==> src/rtl/uart_pkg.sv <==
// -----------------------------------------------------------------------------
// uart_pkg
// Shared definitions for the UART receiver (and its tx_asm transmitter peer):
//   rx_state_t    - receiver FSM state type
//   BITS_PER_BYTE - payload bits covered by one per-byte parity bit
//   even_parity() - parity bit for one byte (XOR of its bits)
//   nparity()     - number of parity bits in a frame for a given word width/mode
// -----------------------------------------------------------------------------
package uart_pkg;

   localparam int BITS_PER_BYTE = 8;

   typedef enum logic [2:0] {
      IDLE   = 3'd0,
      START  = 3'd1,
      DATA   = 3'd2,
      PARITY = 3'd3,
      STOP   = 3'd4
   } rx_state_t;

   function automatic logic even_parity(input logic [BITS_PER_BYTE-1:0] b);
      return ^b;
   endfunction

   function automatic int nparity(input int data_width, input logic per_byte);
      return per_byte ? data_width / BITS_PER_BYTE : 1;
   endfunction

endpackage

==> src/rtl/uart_bit_timer.sv <==
// -----------------------------------------------------------------------------
// uart_bit_timer
// Free-running bit-period counter with a one-cycle sample tick.
//   clk, rst_n : clock, synchronous active-low reset
//   clear      : hold the counter at zero (no tick while held)
//   half       : tick after CLKS_PER_BIT/2 cycles instead of CLKS_PER_BIT
//   tick       : one-cycle pulse at the end of each (half) period
// The counter reloads itself on tick, so consecutive periods chain with no gap.
// -----------------------------------------------------------------------------
module uart_bit_timer #(
   parameter int CLKS_PER_BIT = 16
) (
   input  logic clk,
   input  logic rst_n,
   input  logic clear,
   input  logic half,
   output logic tick
);

   localparam int CW = $clog2(CLKS_PER_BIT);
   localparam logic [CW-1:0] FULL_LAST = CW'(CLKS_PER_BIT - 1);
   localparam logic [CW-1:0] HALF_LAST = CW'(CLKS_PER_BIT / 2 - 1);

   logic [CW-1:0] cnt;

   assign tick = !clear && (cnt == (half ? HALF_LAST : FULL_LAST));

   always_ff @(posedge clk) begin
      if (!rst_n || clear) cnt <= '0;
      else if (tick)       cnt <= '0;
      else                 cnt <= cnt + 1'b1;
   end

endmodule

==> src/rtl/uart_rx_asm.sv <==
// -----------------------------------------------------------------------------
// uart_rx_asm
// UART receiver: start bit, DATA_WIDTH data bits LSB first with even parity
// (one bit per byte or one per word), stop bit. Delivers the word with a
// one-cycle valid pulse; error flags any parity mismatch or a low stop bit.
//   clk, rst_n      : clock, synchronous active-low reset
//   rx_in           : serial line, idles high
//   parity_per_byte : 1 = parity after each byte, 0 = one parity after word
//                     (latched at the start edge for the whole frame)
//   valid           : one-cycle pulse, data/error updated
//   data            : received word (held until next valid)
//   error           : parity or framing error for the word (held likewise)
// Optional build macro UART_RX_SYNC_EN: pass rx_in through a 2-flop
// synchroniser (reset to 1) before use; adds 2 cycles of latency.
// -----------------------------------------------------------------------------
module uart_rx_asm
   import uart_pkg::*;
#(
   parameter int DATA_WIDTH   = 32,
   parameter int CLKS_PER_BIT = 16
) (
   input  logic                  clk,
   input  logic                  rst_n,
   input  logic                  rx_in,
   input  logic                  parity_per_byte,
   output logic                  valid,
   output logic [DATA_WIDTH-1:0] data,
   output logic                  error
);

   localparam int NB = DATA_WIDTH / BITS_PER_BYTE;
   localparam int BW = $clog2(DATA_WIDTH + 1);
   localparam int PW = $clog2(NB + 1);

   if (DATA_WIDTH <= 0 || (DATA_WIDTH % BITS_PER_BYTE) != 0) begin : g_bad_width
      $error("uart_rx_asm: DATA_WIDTH must be a positive multiple of 8");
   end
   if (CLKS_PER_BIT < 4 || (CLKS_PER_BIT % 2) != 0) begin : g_bad_cpb
      $error("uart_rx_asm: CLKS_PER_BIT must be even and >= 4");
   end

   logic rx_s;

`ifdef UART_RX_SYNC_EN
   logic [1:0] sync_q;
   always_ff @(posedge clk) begin
      if (!rst_n) sync_q <= 2'b11;
      else        sync_q <= {sync_q[0], rx_in};
   end
   assign rx_s = sync_q[1];
`else
   assign rx_s = rx_in;
`endif

   rx_state_t             state;
   logic                  armed;
   logic                  per_byte_q;
   logic                  acc;
   logic                  err_q;
   logic [BW-1:0]         bit_cnt;
   logic [PW-1:0]         par_cnt;
   logic [DATA_WIDTH-1:0] shreg;
   logic                  tick;

   // Timer is held in IDLE so the half-period count starts at the start edge.
   uart_bit_timer #(.CLKS_PER_BIT(CLKS_PER_BIT)) u_timer (
      .clk   (clk),
      .rst_n (rst_n),
      .clear (state == IDLE),
      .half  (state == START),
      .tick  (tick)
   );

   always_ff @(posedge clk) begin
      if (!rst_n) begin
         state      <= IDLE;
         armed      <= 1'b0;
         per_byte_q <= 1'b0;
         acc        <= 1'b0;
         err_q      <= 1'b0;
         bit_cnt    <= '0;
         par_cnt    <= '0;
         shreg      <= '0;
         valid      <= 1'b0;
         data       <= '0;
         error      <= 1'b0;
      end else begin
         valid <= 1'b0;

         // A low stop bit means the line may be stuck low; refuse new starts
         // until it has been seen high again.
         if (state == STOP && tick && !rx_s) armed <= 1'b0;
         else if (rx_s)                      armed <= 1'b1;

         case (state)
            IDLE: begin
               if (armed && !rx_s) begin
                  state      <= START;
                  per_byte_q <= parity_per_byte;
                  bit_cnt    <= '0;
                  par_cnt    <= '0;
                  acc        <= 1'b0;
                  err_q      <= 1'b0;
               end
            end
            START: begin
               if (tick) state <= rx_s ? IDLE : DATA;
            end
            DATA: begin
               if (tick) begin
                  shreg   <= {rx_s, shreg[DATA_WIDTH-1:1]};
                  acc     <= acc ^ rx_s;
                  bit_cnt <= bit_cnt + 1'b1;
                  if (per_byte_q ? (bit_cnt[2:0] == 3'd7)
                                 : (bit_cnt == BW'(DATA_WIDTH - 1)))
                     state <= PARITY;
               end
            end
            PARITY: begin
               if (tick) begin
                  if (rx_s != acc) err_q <= 1'b1;
                  acc     <= 1'b0;
                  par_cnt <= par_cnt + 1'b1;
                  if (par_cnt == PW'(nparity(DATA_WIDTH, per_byte_q) - 1))
                     state <= STOP;
                  else
                     state <= DATA;
               end
            end
            STOP: begin
               if (tick) begin
                  state <= IDLE;
                  valid <= 1'b1;
                  data  <= shreg;
                  error <= err_q | !rx_s;
               end
            end
            default: state <= IDLE;
         endcase
      end
   end

endmodule

==> config.mk <==
export PLATFORM = asap7
export DESIGN_NAME = uart_rx_asm
export DESIGN_NICKNAME = d
export VERILOG_FILES = /design/src/rtl/uart_pkg.sv /design/src/rtl/uart_bit_timer.sv /design/src/rtl/uart_rx_asm.sv
export SDC_FILE = /design/constraint.sdc
export NUM_CORES = 1
export LEC_CHECK = 0
export BUFFER_PORTS_ARGS = -buffer_cell BUFx2_ASAP7_75t_R
export CAP_MARGIN = 20
export CELL_PAD_IN_SITES_DETAIL_PLACEMENT = 1
export CELL_PAD_IN_SITES_GLOBAL_PLACEMENT = 1
export CORE_MARGIN = 2
export CORE_UTILIZATION = 43
export CORNER = BC
export DETAILED_ROUTE_END_ITERATION = 10
export GPL_ROUTABILITY_DRIVEN = 0
export PLACE_DENSITY = 0.78
export SLEW_MARGIN = 20
export SYNTH_ARGS = -nofsm -noshare
export SYNTH_HDL_FRONTEND = slang
export SYNTH_HIERARCHICAL = 1
export SYNTH_MINIMUM_KEEP_SIZE = 0
export SYNTH_SLANG_ARGS = --single-unit
==> constraint.sdc <==
# times in ps, capacitances in fF
create_clock -name clk -period 260 [get_ports clk]
set_input_delay 13 -clock clk [delete_from_list [all_inputs] [get_ports clk]]
set_output_delay 13 -clock clk [all_outputs]
set_load 5 [all_outputs]
==> flow_summary.ini, run 1 <==
[outcome]
status = finished clean

[place]
dpl.hpwl_um = 653
place_ws_ps = 9.25
portBuffers = 37

[setup_path]
critPathCaptureType = flop
critPathTopFamily = simple AND/OR/NAND/NOR gates
path_cells = INVx1 > AND3x1 > XOR2x2 > OR3x1 > INVx1 > INVx1 > OR3x2 > BUFx6f > NAND2x1 > OA211x2
crit_required_ps = 300
cp_max_fo = 26
crit_slowest_cell = DFFHQNx1
crit_path_frequent_cell = INVx1
path_buf_inv = 4
slowest_delay_ps = 41
worstReg2RegStart = state[0]$_SDFFE_PN0P_
critical_path_class = reg -> reg
critical_path.startpoint = state[0]$_SDFFE_PN0P_
cp-start-kind = flop
cp.arrival_ps = 288

[finish]
n_antenna_cell = 0
area_growth_pct = 11.1
layout_common_cells = DFFHQNx1 (86), INVx1 (76), OA211x2 (74)
fin_nets = 453
fillers = 805
mostFrequentLayoutCell = DFFHQNx1
drive_gt1_share_pct = 38.2

[drt]
wl_per_cell_um = 1.72
vias = 3378
drtPass1Iterations = 3
drc = 0
via_per_inst = 6.34
ant_nets = 0
drt_iter0_markers = 97
drt_wl_total_um = 917

[sta]
rsz0062_at_grt = false
fin_skew_ps = 3.18
setup_viol = 0
final_max_slew_viol_count = 0
worst_pin_slew_ps = 84.8
fin_tns_setup_ps = 0
maxSlewHeadroom_pct = 73.5
hold_viol = 0
fmax_mhz = 4030
layout_min_cycle_time_ps = 248
fin_ws_ps = 11.9
fin_crit_sh_pct = 95.4

[yosys]
netlist_area_um2 = 53.7
ys_warn_count = 33
synth_nets = 416
syn_inst = 412
ys_seq_area_share_pct = 46.7
synth-seq-cells = 86
ys_types = 29
syn_avg_cell_area_um2 = 0.130

[cts]
insertion_delay_ps = 48
holdBufCountCts = 3
cts_setup_buffers = 0
ctsRootBufferMaster = BUFx4
cts.path.max_buffers = 2
cts_tree = done
cts.sinks = 86
cts-buffers-inserted = 9
postCtsResizedCells = 0
path_clk_slew_ps = 19
htreeDepth = 3

[pwr]
p_per_area_nw_per_um2 = 15900
vdd_drop_max_mv = 5.61
total_power_mw = 0.949
leakage_nw = 41.5

[global_route]
grt_pass1_vias = 3296
grt_pass1_wl_mm = 1.54
grt_usage_pct = 5.09
grt_start_max_net_pins = 50
grt_overflow_total = 0

[floorplanning]
start_util_pct = 44.7
die_x_um = 15.2
rows = 40
pin_count = 38
dieArea_um2 = 230
fp.dieH_um = 15.2
core-area_um2 = 120

[min_path]
holdCritStartpoint = rst_n
worstHoldPathType = in -> reg

[job]
maxCapViolCount = 0
[synthesized netlist by cell type]
library cell | n | area [um^2]
AND2x2 | 10 | 0.875
AND3x1 | 13 | 1.14
AND3x2 | 1 | 0.102
AND3x4 | 1 | 0.204
AND4x1 | 3 | 0.306
AO21x1 | 5 | 0.437
AO32x1 | 1 | 0.117
AOI211x1 | 3 | 0.525
AOI21x1 | 3 | 0.350
BUFx2 | 20 | 1.46
BUFx3 | 3 | 0.262
BUFx4f | 1 | 0.117
BUFx6f | 3 | 0.437
DFFHQNx1 | 86 | 25.1
INVx1 | 76 | 3.32
INVx2 | 1 | 0.0583
NAND2x1 | 71 | 6.21
NAND2x2 | 1 | 0.146
NOR2x1 | 6 | 0.525
OA211x2 | 74 | 8.63
OA21x2 | 5 | 0.510
OA22x2 | 1 | 0.146
OAI21x1 | 6 | 0.700
OR2x2 | 2 | 0.175
OR3x1 | 7 | 0.612
OR3x2 | 1 | 0.102
OR4x1 | 2 | 0.204
XNOR2x2 | 2 | 0.321
XOR2x2 | 4 | 0.642
[cell type report]
cell class / instances / area [um^2] / area share (%)
inverters: 77 / 3.38 / 5.67
flip-flops and latches: 86 / 25.1 / 42.0
repair buffers: 53 / 4.33 / 7.25
well taps: 80 / 2.33 / 3.91
multi-input cells: 222 / 23.0 / 38.5
clock inverters: 3 / 0.219 / 0.366
clock buffers: 12 / 1.34 / 2.25
[cell families (layout without fill, tap and decap cells)]
| logic type | Yosys count | after routing | synth area share [%] |
|---|---|---|---|
| AND/OR/NAND/NOR | 118 | 118 | 19.7 |
| buffers and inverters | 104 | 145 | 10.5 |
| AO/OA/AOI/OAI | 98 | 98 | 21.3 |
| flip-flops | 86 | 86 | 46.7 |
| XOR/XNOR | 6 | 6 | 1.79 |
[path summary, 6_finish.rpt]
| kind | to | slack, ps | cells past startpoint |
|---|---|---|---|
| max | shreg[17]$_SDFFE_PN0P_ | 12 | 10 |
| min | bit_cnt[1]$_SDFFE_PN0P_ | 4 | 2 |
| max reg2reg | shreg[17]$_SDFFE_PN0P_ | 12 | 10 |
| min reg2reg | bit_cnt[0]$_SDFFE_PN0P_ | 45 | 1 |
[state kept, by name (all words and copies together), names as in the netlist, 3 cells and up]
name,flops
u_timer/cnt,4
shreg,32
par_cnt,3
data,32
state,3
bit_cnt,6
[power breakdown]
group          internal (mW)  leakage [nW]  switching, mW
Combinational         0.0604          26.1         0.0715
Clock                  0.129          1.19          0.169
Sequential             0.511          14.2        0.00853
Total                  0.700          41.5          0.249
[stage by stage]
stage	util, %	instances	instance area [um^2]	hold slack, ps
floorplan	-	412	53.9	13.0
global placement	48.1	514	57.8	35.5
CTS	49.6	532	59.6	0.554
finish	49.7	533	59.7	4.31
global route	49.7	533	59.7	5.38
detailed placement	48.1	514	57.8	35.8
[routing by layer]
layer | GRT usage [%] | wire length (um) | part of all wire, %
M2 | 11.6 | 400 | 44
M3 | 9.91 | 448 | 49
M4 | 1.71 | 48 | 5.2
M5 | 1.58 | 20 | 2.2
M6 | 0 | 0 | 0
M7 | 0 | 0 | 0
No activity file was read; power rests on OpenSTA's default activity.
==> run 2: changes to the inputs <==
--- a/config.mk
+++ b/config.mk
@@ -8,13 +8,13 @@
 export BUFFER_PORTS_ARGS = -buffer_cell BUFx2_ASAP7_75t_R
 export CAP_MARGIN = 20
 export CELL_PAD_IN_SITES_DETAIL_PLACEMENT = 1
-export CELL_PAD_IN_SITES_GLOBAL_PLACEMENT = 1
+export CELL_PAD_IN_SITES_GLOBAL_PLACEMENT = 2
 export CORE_MARGIN = 2
-export CORE_UTILIZATION = 43
+export CORE_UTILIZATION = 35
 export CORNER = BC
 export DETAILED_ROUTE_END_ITERATION = 10
 export GPL_ROUTABILITY_DRIVEN = 0
-export PLACE_DENSITY = 0.78
+export PLACE_DENSITY = 0.76
 export SLEW_MARGIN = 20
 export SYNTH_ARGS = -nofsm -noshare
 export SYNTH_HDL_FRONTEND = slang
==> flow_summary.ini, run 2 (same netlist as run 1, synthesis figures left out) <==
[pwr]
power_frac_comb_pct = 12.8
internal-power_mw = 0.768
p_per_area_nw_per_um2 = 16900
p_sw_mw = 0.257
leakage_nw = 42.0
netSwitchingFraction_pct = 25.1
vdd_drop_max_mv = 3.86
power_frac_clock_pct = 36.6
seq_power_share_pct = 50.5
total_power_mw = 1.03

[setup_path]
cp_max_fo = 36
critPathCaptureType = flop
critical_path_class = reg -> reg
path_cells = INVx1 > AND3x1 > XOR2x2 > OR3x1 > INVx1 > INVx1 > OR3x2 > BUFx6f > NAND2x1 > OA211x2
crit_slowest_cell = DFFHQNx1
crit_required_ps = 301
r2r_cells = 10
r2r_setup_slack_ps = 12
regToRegEndpoint = shreg[11]$_SDFFE_PN0P_
crit_path_frequent_cell = INVx1
slowest_delay_ps = 41
cp-start-kind = flop
cp.arrival_ps = 289
worstReg2RegStart = state[0]$_SDFFE_PN0P_

[finish]
mostFrequentLayoutCell = DFFHQNx1
layout_common_cells = DFFHQNx1 (86), INVx1 (76), OA211x2 (74)
area_growth_pct = 12.8
n_antenna_cell = 0
finish.instance_area_um2 = 60.6
fin_nets = 453
drive_gt1_share_pct = 38.3
fin_cells = 544
largestRegisters = data x32, shreg x32, bit_cnt x6
final_core_util_pct = 40.5

[drt]
wl_per_cell_um = 1.70
drt_iter0_markers = 93
ant_nets = 0
drtPass1Iterations = 4
drc = 0
drt_wl_total_um = 927
via_per_inst = 6.22
vias = 3383

[cts]
path_clk_slew_ps = 21
postCtsResizedCells = 0
cts.path.max_buffers = 2
cts.sinks = 86
htreeDepth = 3
ctsRootBufferMaster = BUFx4
cts_tree = done
cts-buffers-inserted = 9
insertion_delay_ps = 49

[sta]
layout_min_cycle_time_ps = 248
final_max_slew_viol_count = 0
fin_ws_ps = 11.9
fin_tns_setup_ps = 0
fin_crit_sh_pct = 95.4
fmax_mhz = 4030
hold_viol = 0
hold_slack_ps = 5.14
worst_pin_slew_ps = 112
fin_skew_ps = 3.65
rsz0062_at_grt = false
maxSlewHeadroom_pct = 65.0
setup_viol = 0

[global_route]
busiest_layer = M2
grt_start_max_net_pins = 48
grt_pass1_wl_mm = 1.54
grt_usage_pct = 4.41
gr-usage-m2_pct = 10.3
grt_overflow_total = 0
grt_use_m4_pct = 1.65
use_m3_pct = 8.00
grt_pass1_vias = 3280

[place]
portBuffers = 37
dp_cells = 524
place_ws_ps = 11.6
dpl.hpwl_um = 662
placed_area_um2 = 58.1

[outcome]
status = finished clean

[floorplanning]
dieArea_um2 = 269
rows = 45
start_util_pct = 35.9
die_x_um = 16.4
core-area_um2 = 150
fp.dieH_um = 16.4
pin_count = 38

[min_path]
whs_path_depth = 3
holdCritStartpoint = rx_in
worstHoldPathType = in -> reg
holdPathEnd = shreg[31]$_SDFFE_PN0P_

[job]
maxCapViolCount = 0
[run 2: changes by cell type in the layout (fill, tap and decap cells not counted)]
cell,change
BUFx4f,-1
BUFx24,+1
INVx5,+1
BUFx12,+1
INVx3,-1
[run 2: final cells by class]
type	count	area [um^2]
sequential	86	25.1
fill	900	89.0
timing repair buffer	53	4.33
clock buffer	13	1.90
multi-input combinational	222	23.0
inverter	77	3.38
tap	90	2.62
clock inverter	3	0.248
[run 2: power by group through the flow]
| stage | Sequential (mW) | Clock, mW | Combinational [mW] |
|---|---|---|---|
| global route | 0.518 | 0.396 | 0.138 |
| global placement | 0.538 | 0 | 0.131 |
| detailed placement | 0.538 | 0 | 0.131 |
| finish | 0.518 | 0.375 | 0.132 |
| floorplan | 0.537 | 0 | 0.134 |
| CTS | 0.518 | 0.383 | 0.132 |
[run 2: what timing repair did]
item,CTS,global route
setup buffers,0,0
hold buffers,4,0
setup endpoints to repair,0,0
endpoints found under the hold margin,4,0
[run 2: how the worst max path moves through the flow]
stage / startpoint / endpoint
2_1_floorplan: state[0]$_SDFFE_PN0P_ / par_cnt[2]$_SDFFE_PN0P_
3_3_place_gp: state[0]$_SDFFE_PN0P_ / par_cnt[2]$_SDFFE_PN0P_
3_5_place_dp: state[0]$_SDFFE_PN0P_ / data[29]$_SDFFE_PN0P_
4_1_cts: state[0]$_SDFFE_PN0P_ / par_cnt[2]$_SDFFE_PN0P_
5_1_grt: state[0]$_SDFFE_PN0P_ / shreg[11]$_SDFFE_PN0P_
6_report: state[0]$_SDFFE_PN0P_ / shreg[11]$_SDFFE_PN0P_
[run 2: critical path, delay by kind of cell, from the launching register on]
| family | cells | cell delay, ps |
|---|---|---|
| xor+xnor | 1 | 19 |
| compound gates | 1 | 21 |
| buf+inv | 4 | 62 |
| flops | 1 | 41 |
| simple gates | 4 | 88 |
[run 2: metal layers]
layer	share of wire, %	routed length (um)
M7	0	0
M6	0	0
M5	3.0	28
M4	5.8	54
M3	46	425
M2	45	419
